File: config.mk
export PLATFORM = ihp-sg13g2
export DESIGN_NAME = mem_access_ctrl_flat
export DESIGN_NICKNAME = d
export VERILOG_FILES = /design/src/rtl/mem_access_ctrl_if.sv /design/src/rtl/mem_access_ctrl.sv /design/src/flat_wrapper.sv
export SDC_FILE = /design/constraint.sdc
export NUM_CORES = 1
export LEC_CHECK = 0
export BUFFER_PORTS_ARGS = -buffer_cell sg13g2_buf_2
export CAP_MARGIN = 40
export CORE_ASPECT_RATIO = 0.9
export CORE_MARGIN = 20
export CORE_UTILIZATION = 45
export DETAILED_ROUTE_END_ITERATION = 7
export PLACE_DENSITY = 0.72
export SLEW_MARGIN = 20
export SYNTH_ARGS = -nofsm -noshare
export SYNTH_HDL_FRONTEND = slang
export SYNTH_SLANG_ARGS = --single-unit
File: constraint.sdc
create_clock -name clk -period 1.9 [get_ports clk]
set_input_delay 0.19 -clock clk [delete_from_list [all_inputs] [get_ports clk]]
set_output_delay 0.19 -clock clk [all_outputs]
set_load 0.005 [all_outputs]
File: src/rtl/mem_access_ctrl_if.sv
// Bundles the three sides of the memory access controller into one interface:
//   - the pipeline request channel (req_*)
//   - the pipeline response channel (resp_*)
//   - the RAM port (ram_*)
// The slave modport is the controller's view. The master modport is the
// environment's view: the pipeline stage plus the RAM.
interface mem_access_ctrl_if;

    // Pipeline request channel
    logic        req_valid;
    logic        req_ready;
    logic        req_write;
    logic        req_word;
    logic        req_sign;
    logic [31:0] req_addr;
    logic [31:0] req_wdata;

    // Pipeline response channel
    logic        resp_valid;
    logic        resp_ready;
    logic [31:0] resp_rdata;
    logic        resp_err;

    // RAM port (ram_rdata is registered inside the RAM)
    logic        ram_read;
    logic        ram_write;
    logic        ram_word;
    logic        ram_sign;
    logic [31:0] ram_addr;
    logic [31:0] ram_wdata;
    logic [31:0] ram_rdata;

    modport slave (
        input  req_valid,
        input  req_write,
        input  req_word,
        input  req_sign,
        input  req_addr,
        input  req_wdata,
        input  resp_ready,
        input  ram_rdata,
        output req_ready,
        output resp_valid,
        output resp_rdata,
        output resp_err,
        output ram_read,
        output ram_write,
        output ram_word,
        output ram_sign,
        output ram_addr,
        output ram_wdata
    );

    modport master (
        output req_valid,
        output req_write,
        output req_word,
        output req_sign,
        output req_addr,
        output req_wdata,
        output resp_ready,
        output ram_rdata,
        input  req_ready,
        input  resp_valid,
        input  resp_rdata,
        input  resp_err,
        input  ram_read,
        input  ram_write,
        input  ram_word,
        input  ram_sign,
        input  ram_addr,
        input  ram_wdata
    );

endinterface

File: src/rtl/mem_access_ctrl.sv
// Memory access controller between a pipeline MEM stage and a word-wide RAM.
//
// Behaviour:
//   - Accepts one load or store at a time.
//   - Every RAM read is a full word. Half-word load formatting is done here.
//   - Half-word stores use a read-modify-write sequence: read the word, merge
//     the new low half, then write the word back.
//   - The response is held until the pipeline consumes it.
//
// Optional feature: MISALIGN_CHECK_EN.
//   - When defined, misaligned accesses bypass the RAM and respond
//     immediately with resp_err set.
//   - When undefined, resp_err is tied low and misaligned addresses are
//     passed to the RAM unchanged.
module mem_access_ctrl (
    input  logic              clk,
    input  logic              rst_n,
    mem_access_ctrl_if.slave  bus
);

    typedef enum logic [2:0] {
        IDLE    = 3'd0,
        LD      = 3'd1,
        LD_CAP  = 3'd2,
        RMW_RD  = 3'd3,
        RMW_CAP = 3'd4,
        ST      = 3'd5,
        RESP    = 3'd6
    } state_t;

    state_t      state;
    state_t      state_nxt;

    // Request fields captured at the accept edge
    logic [31:0] addr_q;
    logic [31:0] wdata_q;
    logic        write_q;
    logic        word_q;
    logic        sign_q;

    // Word to write back for a half store, and the registered response data
    logic [31:0] merge_q;
    logic [31:0] rdata_q;

    logic        accept;
    logic        misalign;

    // Decoded from the registered state only (before the reset gate)
    logic        req_ready_c;
    logic        resp_valid_c;
    logic        ram_read_c;
    logic        ram_write_c;

    // Format a full RAM word as load data: the whole word, or the low half
    // sign- or zero-extended.
    function automatic logic [31:0] fmt_load(input logic [31:0] raw,
                                             input logic        word,
                                             input logic        sign);
        logic signed [15:0] half_s;
        logic signed [31:0] half_ext;
        half_s   = raw[15:0];
        half_ext = half_s;
        if (word)
            return raw;
        else if (sign)
            return half_ext;
        else
            return {16'd0, raw[15:0]};
    endfunction

    // Replace the low half of the stored word with the new store half.
    function automatic logic [31:0] merge_half(input logic [31:0] raw,
                                               input logic [15:0] half);
        return {raw[31:16], half};
    endfunction

    assign accept = bus.req_valid && (state == IDLE);

`ifdef MISALIGN_CHECK_EN
    logic err_q;

    // A word access needs addr[1:0] == 0; a half access needs addr[0] == 0
    assign misalign = bus.req_word ? (bus.req_addr[1:0] != 2'b00)
                                   : bus.req_addr[0];

    // The error flag is decided once, at acceptance, and held through RESP
    always_ff @(posedge clk) begin
        if (!rst_n)
            err_q <= 1'b0;
        else if (accept)
            err_q <= misalign;
    end

    assign bus.resp_err = err_q;
`else
    assign misalign     = 1'b0;
    assign bus.resp_err = 1'b0;
`endif

    // State register
    always_ff @(posedge clk) begin
        if (!rst_n)
            state <= IDLE;
        else
            state <= state_nxt;
    end

    // Next-state logic and per-state output decode
    always_comb begin
        state_nxt    = state;
        req_ready_c  = 1'b0;
        resp_valid_c = 1'b0;
        ram_read_c   = 1'b0;
        ram_write_c  = 1'b0;

        case (state)
            IDLE: begin
                req_ready_c = 1'b1;
                if (bus.req_valid) begin
                    if (misalign)
                        state_nxt = RESP;
                    else if (!bus.req_write)
                        state_nxt = LD;
                    else if (bus.req_word)
                        state_nxt = ST;
                    else
                        state_nxt = RMW_RD;
                end
            end

            LD: begin
                ram_read_c = 1'b1;
                state_nxt  = LD_CAP;
            end

            LD_CAP: begin
                state_nxt = RESP;
            end

            RMW_RD: begin
                ram_read_c = 1'b1;
                state_nxt  = RMW_CAP;
            end

            RMW_CAP: begin
                state_nxt = ST;
            end

            ST: begin
                ram_write_c = 1'b1;
                state_nxt   = RESP;
            end

            RESP: begin
                resp_valid_c = 1'b1;
                if (bus.resp_ready)
                    state_nxt = IDLE;
            end

            default: begin
                state_nxt = IDLE;
            end
        endcase
    end

    // Latch the request at acceptance and capture RAM data in the capture
    // states. resp_rdata is cleared at acceptance, so stores and misaligned
    // accesses respond with zero.
    always_ff @(posedge clk) begin
        if (!rst_n) begin
            addr_q  <= 32'd0;
            wdata_q <= 32'd0;
            write_q <= 1'b0;
            word_q  <= 1'b0;
            sign_q  <= 1'b0;
            merge_q <= 32'd0;
            rdata_q <= 32'd0;
        end else begin
            if (accept) begin
                addr_q  <= bus.req_addr;
                wdata_q <= bus.req_wdata;
                write_q <= bus.req_write;
                word_q  <= bus.req_word;
                sign_q  <= bus.req_sign;
                merge_q <= 32'd0;
                rdata_q <= 32'd0;
            end

            if (state == LD_CAP && !write_q)
                rdata_q <= fmt_load(bus.ram_rdata, word_q, sign_q);

            if (state == RMW_CAP)
                merge_q <= merge_half(bus.ram_rdata, wdata_q[15:0]);
        end
    end

    assign bus.req_ready  = req_ready_c;
    assign bus.resp_valid = resp_valid_c;
    assign bus.resp_rdata = rdata_q;

    // RAM strobes are gated by reset directly, so a reset arriving mid-access
    // never reaches the RAM.
    assign bus.ram_read  = ram_read_c  && rst_n;
    assign bus.ram_write = ram_write_c && rst_n;
    assign bus.ram_word  = 1'b1;
    assign bus.ram_sign  = 1'b0;
    assign bus.ram_addr  = addr_q;
    assign bus.ram_wdata = word_q ? wdata_q : merge_q;

endmodule

File: src/flat_wrapper.sv
// flat-port wrapper written by rule: the top's interface ports become plain ports
module mem_access_ctrl_flat 
  (clk, rst_n, bus_req_valid, bus_req_write, bus_req_word, bus_req_sign, bus_req_addr, bus_req_wdata, bus_resp_ready, bus_ram_rdata, bus_req_ready, bus_resp_valid, bus_resp_rdata, bus_resp_err, bus_ram_read, bus_ram_write, bus_ram_word, bus_ram_sign, bus_ram_addr, bus_ram_wdata);
  mem_access_ctrl_if bus_i ();
  input  logic clk;
  input  logic rst_n;
  input wire logic [$bits(bus_i.req_valid)-1:0] bus_req_valid;
  input wire logic [$bits(bus_i.req_write)-1:0] bus_req_write;
  input wire logic [$bits(bus_i.req_word)-1:0] bus_req_word;
  input wire logic [$bits(bus_i.req_sign)-1:0] bus_req_sign;
  input wire logic [$bits(bus_i.req_addr)-1:0] bus_req_addr;
  input wire logic [$bits(bus_i.req_wdata)-1:0] bus_req_wdata;
  input wire logic [$bits(bus_i.resp_ready)-1:0] bus_resp_ready;
  input wire logic [$bits(bus_i.ram_rdata)-1:0] bus_ram_rdata;
  output wire logic [$bits(bus_i.req_ready)-1:0] bus_req_ready;
  output wire logic [$bits(bus_i.resp_valid)-1:0] bus_resp_valid;
  output wire logic [$bits(bus_i.resp_rdata)-1:0] bus_resp_rdata;
  output wire logic [$bits(bus_i.resp_err)-1:0] bus_resp_err;
  output wire logic [$bits(bus_i.ram_read)-1:0] bus_ram_read;
  output wire logic [$bits(bus_i.ram_write)-1:0] bus_ram_write;
  output wire logic [$bits(bus_i.ram_word)-1:0] bus_ram_word;
  output wire logic [$bits(bus_i.ram_sign)-1:0] bus_ram_sign;
  output wire logic [$bits(bus_i.ram_addr)-1:0] bus_ram_addr;
  output wire logic [$bits(bus_i.ram_wdata)-1:0] bus_ram_wdata;
  assign bus_i.req_valid = bus_req_valid;
  assign bus_i.req_write = bus_req_write;
  assign bus_i.req_word = bus_req_word;
  assign bus_i.req_sign = bus_req_sign;
  assign bus_i.req_addr = bus_req_addr;
  assign bus_i.req_wdata = bus_req_wdata;
  assign bus_i.resp_ready = bus_resp_ready;
  assign bus_i.ram_rdata = bus_ram_rdata;
  assign bus_req_ready = bus_i.req_ready;
  assign bus_resp_valid = bus_i.resp_valid;
  assign bus_resp_rdata = bus_i.resp_rdata;
  assign bus_resp_err = bus_i.resp_err;
  assign bus_ram_read = bus_i.ram_read;
  assign bus_ram_write = bus_i.ram_write;
  assign bus_ram_word = bus_i.ram_word;
  assign bus_ram_sign = bus_i.ram_sign;
  assign bus_ram_addr = bus_i.ram_addr;
  assign bus_ram_wdata = bus_i.ram_wdata;
  mem_access_ctrl u_core (.clk(clk), .rst_n(rst_n), .bus(bus_i));
endmodule
File: ihp-sg13g2_excerpts/config.mk
# From ihp-sg13g2/config.mk (excerpt)
# The design's config.mk overrides what is set with ?=.
export DONT_USE_CELLS += \
sg13g2_lgcp_1 \
sg13g2_sighold \
sg13g2_slgcp_1 \
sg13g2_dfrbp_2
export IO_PLACER_V ?= Metal2
export IO_PLACER_H ?= Metal3
export CORE_MARGIN ?= 17.5
export PLACE_DENSITY ?= 0.65
export MIN_ROUTING_LAYER    ?= Metal2
export MAX_ROUTING_LAYER    ?= Metal5
File: ihp-sg13g2_excerpts/tech.lef
# From ihp-sg13g2/lef/sg13g2_tech.lef (excerpt)
LAYER Metal2
  TYPE ROUTING ;
  DIRECTION VERTICAL ;
  PITCH 0.48 ;
  WIDTH 0.20 ;
END Metal2
LAYER Metal3
  TYPE ROUTING ;
  DIRECTION HORIZONTAL ;
  PITCH 0.42 ;
  WIDTH 0.20 ;
END Metal3
LAYER Metal4
  TYPE ROUTING ;
  DIRECTION VERTICAL ;
  PITCH 0.48 ;
  WIDTH 0.20 ;
END Metal4
LAYER Metal5
  TYPE ROUTING ;
  DIRECTION HORIZONTAL ;
  PITCH 0.42 ;
  WIDTH 0.20 ;
END Metal5
# From ihp-sg13g2/lef/sg13g2_stdcell.lef (excerpt)
SITE CoreSite
  CLASS CORE ;
  SIZE 0.48 BY 3.78 ;
END CoreSite
File: ihp-sg13g2_excerpts/setRC.tcl
# From ihp-sg13g2/setRC.tcl (excerpt)
# kohm/um and pF/um, for estimates until the routed wires are extracted.
set_layer_rc -layer Metal2 -resistance 2.53519E-03 -capacitance 1.69121E-04
set_layer_rc -layer Metal3 -resistance 1.54329E-03 -capacitance 1.82832E-04
set_layer_rc -layer Metal4 -resistance 6.31424E-04 -capacitance 1.66454E-04
set_layer_rc -layer Metal5 -resistance 6.84051E-04 -capacitance 8.57431E-05
set_wire_rc -signal -resistance 2.07259E-03 -capacitance 1.73072E-04
set_wire_rc -clock -resistance 2.48603E-03 -capacitance 1.44812E-04
File: ihp-sg13g2_excerpts/cells.lib
/* Excerpt of the cell library that the flow read, with its values unchanged. Cells: for some kinds
   of gate, the type with the most instances after synthesis of run 1. Some cells of the worst setup
   path after synthesis of run 1 are included. Some of that path's arcs have their delay table, in
   full. Of an arc's conditions, only those that set its delay on the path are kept. Other cells,
   attributes and tables are omitted. */
/* ihp-sg13g2/lib/sg13g2_stdcell_typ_1p20V_25C.lib */
library (sg13g2_stdcell_typ_1p20V_25C) {
  delay_model : table_lookup;
  capacitive_load_unit (1,pf);
  leakage_power_unit : "1pW";
  time_unit : "1ns";
  voltage_unit : "1V";
  nom_temperature : 25;
  nom_voltage : 1.2;
  operating_conditions (sg13g2_stdcell_typ_1p20V_25C) {
    process : 1;
    temperature : 25;
    voltage : 1.2;
  }
  lu_table_template (TIMING_DELAY_7x7ds1) {
    variable_1 : input_net_transition;
    variable_2 : total_output_net_capacitance;
  }
  cell (sg13g2_a21o_1) {
    area : 12.7008;
    pin (X) {
      direction : "output";
      function : "((A1*A2)+B1)";
      max_capacitance : 0.3;
      timing () {
        related_pin : "B1";
        timing_sense : positive_unate;
        timing_type : combinational;
        when : "(A1 * !A2)";
        cell_rise (TIMING_DELAY_7x7ds1) {
          index_1 ("0.0186, 0.0966, 0.174, 0.3294, 0.6408, 1.263, 2.5074");
          index_2 ("0.001, 0.0234, 0.039, 0.0648, 0.108, 0.18, 0.3");
          values ( \
            "0.0528939, 0.119182, 0.162454, 0.234033, 0.353477, 0.552233, 0.883901", \
            "0.0869486, 0.154797, 0.198204, 0.269648, 0.389098, 0.588219, 0.919637", \
            "0.1082, 0.178382, 0.221807, 0.293328, 0.412742, 0.611809, 0.94361", \
            "0.137853, 0.21279, 0.256154, 0.327663, 0.447181, 0.64617, 0.977618", \
            "0.178423, 0.263195, 0.306937, 0.377996, 0.497731, 0.696729, 1.02797", \
            "0.22932, 0.331993, 0.376173, 0.446838, 0.56613, 0.765371, 1.09687", \
            "0.294517, 0.42102, 0.470715, 0.5439, 0.663556, 0.86313, 1.19448" \
          );
        }
      }
    }
    pin (A1) {
      direction : "input";
      capacitance : 0.00271758;
      rise_capacitance : 0.00270998;
      fall_capacitance : 0.00272519;
    }
    pin (A2) {
      direction : "input";
      capacitance : 0.00280734;
      rise_capacitance : 0.00285139;
      fall_capacitance : 0.00276328;
    }
    pin (B1) {
      direction : "input";
      capacitance : 0.00263163;
      rise_capacitance : 0.00269596;
      fall_capacitance : 0.00256731;
    }
  }
  cell (sg13g2_and2_1) {
    area : 9.072;
    cell_leakage_power : 137.61;
    pin (X) {
      direction : "output";
      function : "(A*B)";
      max_capacitance : 0.3;
    }
    pin (A) {
      direction : "input";
      capacitance : 0.00254256;
      rise_capacitance : 0.00254437;
      fall_capacitance : 0.00254074;
    }
    pin (B) {
      direction : "input";
      capacitance : 0.00253612;
      rise_capacitance : 0.0025895;
      fall_capacitance : 0.00248274;
    }
  }
  cell (sg13g2_dfrbpq_1) {
    area : 48.9888;
    cell_leakage_power : 510.516;
    pin (Q) {
      direction : "output";
      function : "IQ";
      max_capacitance : 0.3;
      timing () {
        related_pin : "CLK";
        timing_sense : non_unate;
        timing_type : rising_edge;
        cell_fall (TIMING_DELAY_7x7ds1) {
          index_1 ("0.0186, 0.0966, 0.174, 0.3294, 0.6408, 1.263, 2.5074");
          index_2 ("0.001, 0.0234, 0.039, 0.0648, 0.108, 0.18, 0.3");
          values ( \
            "0.154285, 0.209118, 0.243731, 0.300859, 0.396453, 0.555453, 0.820278", \
            "0.191894, 0.246853, 0.281603, 0.338701, 0.434144, 0.593605, 0.857955", \
            "0.217177, 0.272107, 0.306819, 0.363899, 0.459339, 0.618299, 0.883161", \
            "0.253708, 0.308658, 0.343414, 0.400468, 0.495945, 0.654813, 0.919667", \
            "0.304544, 0.359502, 0.394272, 0.451322, 0.546755, 0.705678, 0.97054", \
            "0.373717, 0.428682, 0.463415, 0.520528, 0.615938, 0.774976, 1.03977", \
            "0.460282, 0.51517, 0.549932, 0.607023, 0.702482, 0.861511, 1.12629" \
          );
        }
      }
    }
    pin (CLK) {
      direction : "input";
      capacitance : 0.00276968;
      rise_capacitance : 0.00296935;
      fall_capacitance : 0.00253673;
    }
    pin (D) {
      direction : "input";
      capacitance : 0.00141962;
      rise_capacitance : 0.00140953;
      fall_capacitance : 0.00142972;
    }
    pin (RESET_B) {
      direction : "input";
      capacitance : 0.00508666;
      rise_capacitance : 0.00509659;
      fall_capacitance : 0.00507838;
    }
    ff (IQ,IQN) {
      clear : "RESET_B'";
      clocked_on : "CLK";
      next_state : "D";
    }
  }
  cell (sg13g2_mux2_1) {
    area : 18.144;
    cell_leakage_power : 246.339;
    pin (X) {
      direction : "output";
      function : "(!S*A0)+(S*A1)";
      max_capacitance : 0.3;
    }
    pin (A0) {
      direction : "input";
      capacitance : 0.00278055;
      rise_capacitance : 0.00282301;
      fall_capacitance : 0.00273808;
    }
    pin (A1) {
      direction : "input";
      capacitance : 0.00288461;
      rise_capacitance : 0.0029269;
      fall_capacitance : 0.00284232;
    }
    pin (S) {
      direction : "input";
      capacitance : 0.00505031;
      rise_capacitance : 0.00509659;
      fall_capacitance : 0.00500403;
    }
  }
  cell (sg13g2_nor2_1) {
    area : 7.2576;
    cell_leakage_power : 82.9235;
    pin (Y) {
      direction : "output";
      function : "!(A+B)";
      max_capacitance : 0.3;
    }
    pin (A) {
      direction : "input";
      capacitance : 0.00304068;
      rise_capacitance : 0.00301218;
      fall_capacitance : 0.00306918;
    }
    pin (B) {
      direction : "input";
      capacitance : 0.00291906;
      rise_capacitance : 0.00299277;
      fall_capacitance : 0.00284534;
    }
  }
}
## Use of the excerpt's cells after synthesis of run 1

Instances and area:

| cell type | count | total area (sq um) |
|---|---|---|
| dfrbpq_1 | 134 | 6,564.5 |
| mux2_1 | 97 | 1,760.0 |
| and2_1 | 67 | 607.8 |
| nor2_1 | 38 | 275.8 |
| a21o_1 | 16 | 203.2 |
| other types (24) | 194 | 1,911.2 |
| all cells | 546 | 11,322.5 |

## Cell delays on the worst setup path before layout of run 1

No wires, ideal clock.

| launch | value |
|---|---|
| kind | register to register |
| launch clock arrival | 0.0000 ns |

Arc by arc:

| cell type | timing arc | edges | input slew (ns) | fanout | load capacitance (pF) | arc delay (ns) |
|---|---|---|---|---|---|---|
| dfrbpq_1 | CLK to Q | rise to fall | 0.0000 | 1 | 0.0168 | 0.1839 |
| buf_16 | A to X | fall to fall | 0.0597 | 8 | 0.0257 | 0.0871 |
| nand2b_2 | A_N to Y | fall to fall | 0.0222 | 4 | 0.0133 | 0.1139 |
| or4_2 | D to X | fall to fall | 0.0545 | 1 | 0.0036 | 0.2046 |
| buf_4 | A to X | fall to fall | 0.0529 | 7 | 0.0204 | 0.0924 |
| buf_4 | A to X | fall to fall | 0.0316 | 10 | 0.0281 | 0.0875 |
| a21oi_1 | B1 to Y | fall to rise | 0.0364 | 1 | 0.0027 | 0.0607 |
| a21o_1 | B1 to X | rise to rise | 0.0524 | 1 | 0.0014 | 0.0689 |

| end of the path | value |
|---|---|
| data arrival time | 0.8989 ns |
| data required time | 1.7834 ns |
| path slack | 0.8844 ns |

==> results of run 1 <==
-- cells in the final DEF, fill, tap and decap left out, drive strengths merged --
cell         instances
a21o                16
a21oi               22
a22oi               32
and2                67
buf                308
dfrbpq             134
dlygate4sd3         20
inv                 26
mux2                97
nand2               37
nand2b               1
nand3                3
nand3b               1
nand4                1
nor2                39
nor2b                2
nor3                 2
nor4                 1
o21ai               20
or4                  1
tiehi              135
tielo                2
-- path summary, 6_finish.rpt --
kind	from	endpoint	slack, ps	cells past startpoint
setup / recovery	u_core.word_q	bus_ram_wdata[12]	400	4
hold / removal	bus_ram_rdata[29]	u_core.merge_q[29]	20	3
setup reg to reg	u_core.state[2]	u_core.merge_q[11]	490	5
hold reg to reg	u_core.bus.resp_rdata[13]	u_core.bus.resp_rdata[13]	300	2
-- metal layers --
metal   global-route usage  up-vias
Metal1                   -     2657
Metal2               0.201     2100
Metal3               0.142       65
Metal4             0.00247        4
Metal5                   0        -
-- kinds of logic (layout without fill, tap and decap cells) --
kind of cell           Yosys count  in the layout  synth area share
and+or+nand+nor                155            155             0.119
buffers and inverters           68            354            0.0627
muxes                           97             97             0.155
other                            2            137           0.00128
AOI/OAI and AO/OA               90             90            0.0823
DFF                            134            134             0.580
-- worst max-delay path, cell delays in order, from the launching register on --
cell and delay [ps]:
dfrbpq_1 220, buf_2 160, buf_1 250, mux2_1 230, buf_2 90
-- layout make-up --
class                   instances  area (um^2)
clock inverters                 6         32.7
inverters                      20          111
flip-flops and latches        134         6560
tie cells                     137          994
repair buffers                279         2600
multi-input cells             342         4040
fillers                      1186         8790
clock buffers                  49         1500
-- metrics by stage --
step / util / hold slack (ps)
after floorplan: - / 279
after global placement: 0.567 / 289
after detailed placement: 0.567 / 290
after CTS: 0.642 / 1.37
after global routing: 0.643 / 3.94
final: 0.643 / 23.1
-- state kept, by name, summed over array words and instances (netlist names) --
signal,cells
u_core.bus.ram_addr,32
u_core.sign_q,1
u_core.state,3
u_core.write_q,1
u_core.bus.resp_rdata,32
u_core.wdata_q,32
u_core.merge_q,32
u_core.word_q,1
-- power by group through the flow --
stage	sequential (uW)	clock, uW	combinational, uW
CTS	4140	3560	821
global placement	4170	0	787
detailed placement	4170	0	793
finish	4140	3520	826
floorplan	4150	0	570
global route	4160	3710	907
-- cells in the mapped netlist, drive strengths merged --
library cell  number
a21o              16
a21oi             22
a22oi             32
and2              67
buf               48
dfrbpq           134
inv               20
mux2              97
nand2             37
nand2b             1
nand3              3
nand3b             1
nand4              1
nor2              39
nor2b              2
nor3               2
nor4               1
o21ai             20
or4                1
tiehi              1
tielo              1
-- timing repair --
action	4_1_cts	5_1_grt
hold buffers	18	2
endpoints found under the hold margin	18	2
setup endpoints to repair	0	0
resized for setup	0	0
==> run_results.csv, run 1 <==
group,metric,value,unit
placement,pre_cts_slack,489,ps
global_route,first_global_vias,5179,
placement,dpl.cell_count,892,
floorplanning,initial_core_util,0.460,
drt,wl_metal2,13.1,mm
placement,dp_hpwl,19.2,mm
worst_hold_path,hold_path_class,"in2reg",
floorplanning,die_area,39500,um^2
drt,via_per_inst,4.99,
global_route,grt_max_degree,17,
drt,ant_nets,0,
yosys,avgSynthCellArea,20.7,um^2
clocking,cts_max_level,5,
yosys,synth.area.top_cells,"dfrbpq_1 58%, mux2_1 16%, and2_1 5.4%, a22oi_1 3.1%, nor2_1 2.4%",
cells_and_area,area_growth,39.9,%
global_route,gr-total-overflow,0,
pwr,power.total,8490,uW
sta,hold_viol,0,
pwr,p_int,7020,uW
global_route,grt_pass1_wl,37.5,mm
floorplanning,io_pins,206,
sta,clock_skew,10.6,ps
critical_path,path_max_fanout,8,
drt,wl_metal3,11.7,mm
sta,slew_violations,0,
cells_and_area,n_antenna_cell,0,
sta,layout_setup_ws,404,ps
sta,fmax,668,MHz
pwr,cellLeakagePower,0.671,uW
pwr,comb_power_share,0.097,
outcome,violations,"max-fanout violations",
cells_and_area,drive_gt1_frac,0.283,
cells_and_area,stdcell_count,967,
drt,dr.pass1.iters,4,
critical_path,arrival,1310,ps
sta,fin_crit_sh,0.788,
floorplanning,die_y,190,um
sta,finalSetupViolCount,0,
global_route,antenna_found_initial,0,
pwr,ir_drop,5.38,mV
critical_path,cp.required,1710,ps
clocking,post-cts-setup-buffers,0,
pwr,clock_power_share,0.415,
yosys,ys_ff_latch,134,
sta,fin_crit,1500,ps
clocking,cts-root-buf,"buf_8",
yosys,netlist.area_leader.share,0.580,
drt,drc,0,
drt,first_iter_violations,207,
clocking,clock_latency,370,ps
sta,rsz0062_at_grt,"false",
clocking,cts_buffers,49,
global_route,grtUsageTotal,0.0850,
sta,fanout_violations,1,
floorplanning,tap_cells,0,
sta,worst_pin_slew,533,ps
placement,port_buffers,202,
pwr,power_density,536,nW/um^2
pwr,switching_share,0.174,
critical_path,worstSetupStartpointType,"flop",
placement,gp_congestion,0.577,
clocking,cts_max_path_buffers,3,
yosys,post-synth-top-area-cell,"dfrbpq_1",
floorplanning,num_rows,39,
cells_and_area,finalInstanceArea,15800,um^2
sta,fin_setup_tns,0,ps
drt,top_layer_used,"Metal5",
drt,wl_metal4,470,um
floorplanning,core,24600,um^2
run,drv_cap,0,
critical_path,critPathKind,"reg2out",
yosys,synth-seq-area-share,0.580,
clocking,cts_num_sinks,134,
placement,place_area,14000,um^2
clocking,cts_tree,"built",
floorplanning,fp.dieW,207,um
pwr,switchingPower,1470,uW
yosys,ys_types,29,
yosys,synthCells,546,
clocking,path_clk_slew,20,ps
drt,vias,4826,
critical_path,end_kind,"output port",
cells_and_area,final_nets,1066,
sta,maxSlewHeadroom,0.787,
yosys,synth_area,11300,um^2
drt,post_drt_wl_per_cell,26.2,um
drt,wl,25.3,mm
outcome,status,"finished with violations",
yosys,yosysWarnings,1,
pwr,p_seq_frac,0.488,
Power figures use the tool's default switching activity.
==> run 2, diff against run 1 <==
- clock period: 1.9 -> 1.5 ns (I/O delays scaled with it)
==> run_results.csv, run 2 (synthesized netlist as in run 1, its figures left out) <==
group,metric,value,unit
global_route,grtUsageTotal,0.0854,
sta,fin_setup_tns,0,ps
worst_hold_path,hold_path_depth,3,
sta,slew_violations,0,
critical_path,rr_worst_depth,7,
global_route,first_global_vias,5391,
sta,rsz0062_at_grt,"false",
critical_path,path_cells,"buf_1, buf_1, mux2_1, buf_2",
sta,worst_pin_slew,276,ps
critical_path,r2r_start,"u_core.state[1]",
clocking,cts_max_level,5,
outcome,violations,"max-fanout violations",
sta,finalSetupViolCount,0,
drt,post_drt_wl_per_cell,25.6,um
global_route,gr-total-overflow,0,
cells_and_area,fill_cells,1146,
critical_path,critPathKind,"reg2out",
placement,gp_congestion,0.572,
global_route,grt_pass1_wl,37.8,mm
critical_path,cp_slowest_cell,"dfrbpq_2",
clocking,cts_buffers,49,
worst_hold_path,hold_path_class,"in2reg",
pwr,power_density,669,nW/um^2
sta,maxSlewHeadroom,0.890,
floorplanning,core,24600,um^2
pwr,cellLeakagePower,0.664,uW
clocking,cts-root-buf,"buf_8",
clocking,post-cts-setup-buffers,0,
critical_path,r2r-end,"u_core.bus.resp_rdata[12]",
global_route,grt_max_degree,17,
sta,fin_crit_sh,0.901,
floorplanning,initial_core_util,0.460,
floorplanning,tap_cells,0,
floorplanning,io_pins,206,
critical_path,arrival,1200,ps
sta,fanout_violations,1,
placement,port_buffers,202,
drt,first_iter_violations,227,
floorplanning,fp.dieW,207,um
sta,fin_crit,1350,ps
placement,dpl.cell_count,899,
global_route,antenna_found_initial,0,
floorplanning,num_rows,39,
cells_and_area,drive_gt1_frac,0.282,
floorplanning,die_area,39500,um^2
cells_and_area,multi_input_area,4040,um^2
critical_path,cp.required,1350,ps
drt,dr.pass1.iters,4,
clocking,cts_tree,"built",
clocking,path_clk_slew,20,ps
drt,drc,0,
drt,vias,4911,
clocking,cts_max_path_buffers,3,
outcome,status,"finished with violations",
sta,fmax,740,MHz
drt,via_per_inst,4.97,
worst_hold_path,hp-start,"bus_ram_rdata[31]",
critical_path,critPathTopFamily,"buffers and inverters",
drt,wl_metal4,268,um
cells_and_area,stdcell_count,988,
worst_hold_path,min_to,"u_core.merge_q[31]",
cells_and_area,n_antenna_cell,0,
critical_path,crit_top_cell,"buf_1",
placement,dp_hpwl,19.1,mm
critical_path,slowest_delay,250,ps
drt,ant_nets,0,
sta,hold_viol,0,
drt,wl_metal2,13.3,mm
critical_path,path_buf_inv,3,
clocking,clock_latency,370,ps
critical_path,worstSetupStartpointType,"flop",
cells_and_area,final_common_cell,"buf_2",
critical_path,end_kind,"output port",
run,drv_cap,0,
cells_and_area,area_growth,42.5,%
drt,wl_metal3,11.7,mm
sta,clock_skew,14.6,ps
cells_and_area,final_nets,1087,
cells_and_area,ff_latch_area,6570,um^2
critical_path,r2r_setup_slack,260,ps
clocking,cts_num_sinks,134,
floorplanning,die_y,190,um
critical_path,path_max_fanout,7,
drt,wl,25.3,mm
cells_and_area,final_cell_mix,"210 x buf_2, 135 x tiehi, 133 x dfrbpq_1, 97 x mux2_1, 67 x and2_1",
pwr,ir_drop,8.91,mV
[run 2: worst max path at each step]
stage                     slack [ps]            start  depth (start not counted)                   endpoint
final                            150    u_core.word_q                          4          bus_ram_wdata[22]
after CTS                         50    u_core.word_q                          4          bus_ram_wdata[18]
after floorplan                  480  u_core.state[0]                          7  u_core.bus.resp_rdata[21]
after global routing              80    u_core.word_q                          4          bus_ram_wdata[18]
after detailed placement         300    bus_req_valid                          6         u_core.wdata_q[12]
after global placement           330  u_core.state[1]                          6  u_core.bus.resp_rdata[23]
[run 2: per-layer routing]
layer / part of all wire / GRT usage / up-vias
Metal1: - / - / 2704
Metal2: 0.53 / 0.204 / 2152
Metal3: 0.46 / 0.143 / 55
Metal4: 0.011 / 0.00101 / 0
Metal5: 0 / 0 / -
[run 2: through the flow]
stage               hold slack, ps  instance area, um^2  utilization  setup WS (ps)  power [uW]
finish                        16.2                16100        0.655            148       10800
global route                 0.125                16100        0.655           76.6       11100
CTS                           13.7                16100        0.655           49.1       10800
detailed placement             288                14000        0.570            300        6300
global placement               289                14000        0.570            328        6290
floorplan                      239                12300            -            484        5980
[run 2: layout make-up]
cell class | instances | share of cell area
tie cells | 137 | 0.0616
repair buffers | 300 | 0.179
clock buffers | 49 | 0.0932
flip-flops and latches | 134 | 0.407
multi-input cells | 342 | 0.250
clock inverters | 6 | 0.00202
inverters | 20 | 0.00686
[run 2: timing repair]
item | CTS | global route
resized for setup | 1 | 1
hold buffers | 34 | 0
endpoints found under the setup margin | 7 | 4
endpoints found under the hold margin | 35 | 0
[run 2: worst register-to-register path, delay by kind of cell, from the launching register on]
kind / cells / stage delay (ps)
buffers and inverters: 3 / 530
flip-flops: 1 / 200
AO/OA/AOI/OAI: 1 / 60
AND/OR/NAND/NOR: 3 / 320
[run 2: where the power goes]
group	internal, uW	switching (uW)
clock	3170	1290
combinational	598	485
sequential	5150	93.8
==> run 3, diff against run 2 <==
- GPL_TIMING_DRIVEN: unset -> 0
==> run_results.csv, run 3 (synthesized netlist as in run 1, its figures left out) <==
group,metric,value,unit
outcome,status,"finished with violations",
outcome,violations,"max-fanout violations",
clocking,path_clk_slew,20,ps
global_route,antenna_found_initial,0,
cells_and_area,fill_cells,1142,
floorplanning,tap_cells,0,
cells_and_area,finalInstanceArea,16700,um^2
drt,post_drt_wl_per_cell,27.1,um
clocking,cts_max_path_buffers,3,
critical_path,r2r_start,"u_core.state[1]",
floorplanning,die_area,39500,um^2
sta,fmax,713,MHz
floorplanning,fp.dieW,207,um
clocking,cts_buffers,49,
drt,first_iter_violations,286,
sta,clock_skew,7.05,ps
floorplanning,initial_core_util,0.460,
worst_hold_path,hold_path_class,"in2reg",
pwr,switchingPower,1930,uW
pwr,comb_power_share,0.115,
floorplanning,io_pins,206,
run,drv_cap,0,
critical_path,path_max_fanout,8,
floorplanning,num_rows,39,
pwr,cellLeakagePower,0.639,uW
cells_and_area,final_cell_mix,"220 x buf_2, 135 x tiehi, 134 x dfrbpq_1, 97 x mux2_1, 67 x and2_1",
cells_and_area,area_growth,47.2,%
critical_path,rr_worst_depth,11,
sta,worst_pin_slew,250,ps
global_route,grt_pass1_wl,39.9,mm
critical_path,end_kind,"flop",
clocking,cts_tree,"built",
sta,fin_crit_sh,0.935,
critical_path,r2r-end,"u_core.wdata_q[12]",
clocking,cts-root-buf,"buf_8",
sta,fanout_violations,1,
cells_and_area,drive_gt1_frac,0.304,
critical_path,critPathTopFamily,"buffers and inverters",
global_route,grt_max_degree,17,
floorplanning,core,24600,um^2
critical_path,startpoint,"u_core.state[1]",
cells_and_area,stdcell_count,1016,
critical_path,cp_slowest_cell,"dfrbpq_1",
floorplanning,die_y,190,um
sta,maxSlewHeadroom,0.900,
pwr,switching_share,0.176,
global_route,first_global_vias,5411,
drt,vias,5046,
sta,finalSetupViolCount,0,
placement,gp_congestion,0.573,
sta,fin_crit,1400,ps
pwr,clock_power_share,0.408,
drt,ant_nets,0,
placement,dp_hpwl,20.6,mm
pwr,power_density,658,nW/um^2
pwr,p_seq_frac,0.478,
drt,via_per_inst,4.97,
placement,port_buffers,201,
pwr,ir_drop,10.1,mV
global_route,grtUsageTotal,0.0920,
sta,slew_violations,0,
critical_path,path_buf_inv,7,
pwr,p_int,9040,uW
global_route,gr-total-overflow,0,
critical_path,critPathCapture,"u_core.wdata_q[12]",
cells_and_area,final_common_cell,"buf_2",
clocking,cts_max_level,5,
critical_path,worstSetupStartpointType,"flop",
critical_path,r2r_setup_slack,100,ps
placement,dpl.cell_count,918,
drt,wl,27.5,mm
clocking,clock_latency,370,ps
sta,hold_viol,0,
placement,place_area,14400,um^2
critical_path,critPathKind,"reg2reg",
critical_path,cp.required,1750,ps
cells_and_area,final_nets,1115,
critical_path,crit_cells,11,
drt,drc,0,
critical_path,path_cells,"buf_16, buf_2, nor2b_2, nand2_2, buf_8, buf_8, buf_8, buf_8, buf_4, mux2_1, and2_1",
critical_path,arrival,1650,ps
clocking,cts_num_sinks,134,
cells_and_area,n_antenna_cell,0,
critical_path,crit_top_cell,"buf_8",
drt,dr.pass1.iters,4,
critical_path,slowest_delay,200,ps
-- run 3: cell types whose count changed in the layout (fill, tap and decap cells not counted), sizes merged --
| cell | previous run | this run |
|---|---|---|
| dlygate4sd3 | 34 | 35 |
| buf | 315 | 342 |
-- run 3: area by class of cell --
type | count | area, um^2 | share of cell area
Inverter | 20 | 111 | 0.00664
Clock inverter | 6 | 32.7 | 0.00196
Tie cell | 137 | 994 | 0.0597
Clock buffer | 49 | 1500 | 0.0902
Sequential cell | 134 | 6560 | 0.394
Buffer | 47 | 615 | 0.0369
Multi-Input combinational cell | 342 | 4040 | 0.243
Timing Repair Buffer | 281 | 2800 | 0.168
-- run 3: stage by stage --
| stage | worst slack [ps] | utilization | power, uW | hold WS [ps] | setup TNS (ps) |
|---|---|---|---|---|---|
| 3_3_place_gp | 259 | 0.574 | 6350 | 290 | 0 |
| 2_1_floorplan | 484 | - | 5980 | 239 | 0 |
| 6_report | 97.0 | 0.677 | 11000 | 19.2 | 0 |
| 5_1_grt | -28.6 | 0.677 | 11300 | 6.34 | -61.2 |
| 4_1_cts | 9.16 | 0.672 | 11000 | 0.990 | 0 |
| 3_5_place_dp | -510 | 0.584 | 6420 | 290 | -12400 |
-- run 3: how the worst min path moves through the flow --
stage	slack [ps]	end	cells past startpoint	from
final	20	u_core.write_q	4	rst_n
after global routing	6	u_core.bus.ram_addr[13]	3	rst_n
after CTS	1	u_core.merge_q[22]	3	bus_ram_rdata[22]
after detailed placement	290	u_core.bus.resp_rdata[6]	2	u_core.bus.resp_rdata[6]
after global placement	290	u_core.bus.resp_rdata[6]	2	u_core.bus.resp_rdata[6]
after floorplan	240	u_core.bus.resp_rdata[10]	2	bus_ram_rdata[10]
-- run 3: power groups by stage --
| stage | Clock (uW) | Sequential [uW] | Combinational (uW) |
|---|---|---|---|
| after floorplan | 0 | 5250 | 722 |
| after global placement | 0 | 5270 | 1080 |
| after detailed placement | 0 | 5280 | 1150 |
| after CTS | 4510 | 5240 | 1230 |
| after global routing | 4700 | 5260 | 1370 |
| final | 4470 | 5240 | 1260 |
-- run 3: worst reg2reg max path, stage by stage (launching register included) --
cell and delay, ps:
dfrbpq_1 200, buf_16 80, buf_2 110, nor2b_2 120, nand2_2 80, buf_8 90
buf_8 80, buf_8 100, buf_8 80, buf_4 110, mux2_1 150, and2_1 90
-- run 3: timing repair --
action / in CTS / in global routing
setup endpoints to repair: 67 / 67
resized for setup: 17 / 9
setup buffers: 2 / 7
pin swaps: 1 / 1
hold buffers: 34 / 1
hold endpoints to repair: 35 / 1
-- run 3: routing by layer --
metal	track usage	wire, um
Metal2	0.217	14200
Metal3	0.156	12800
Metal4	0.00157	477
Metal5	0	0
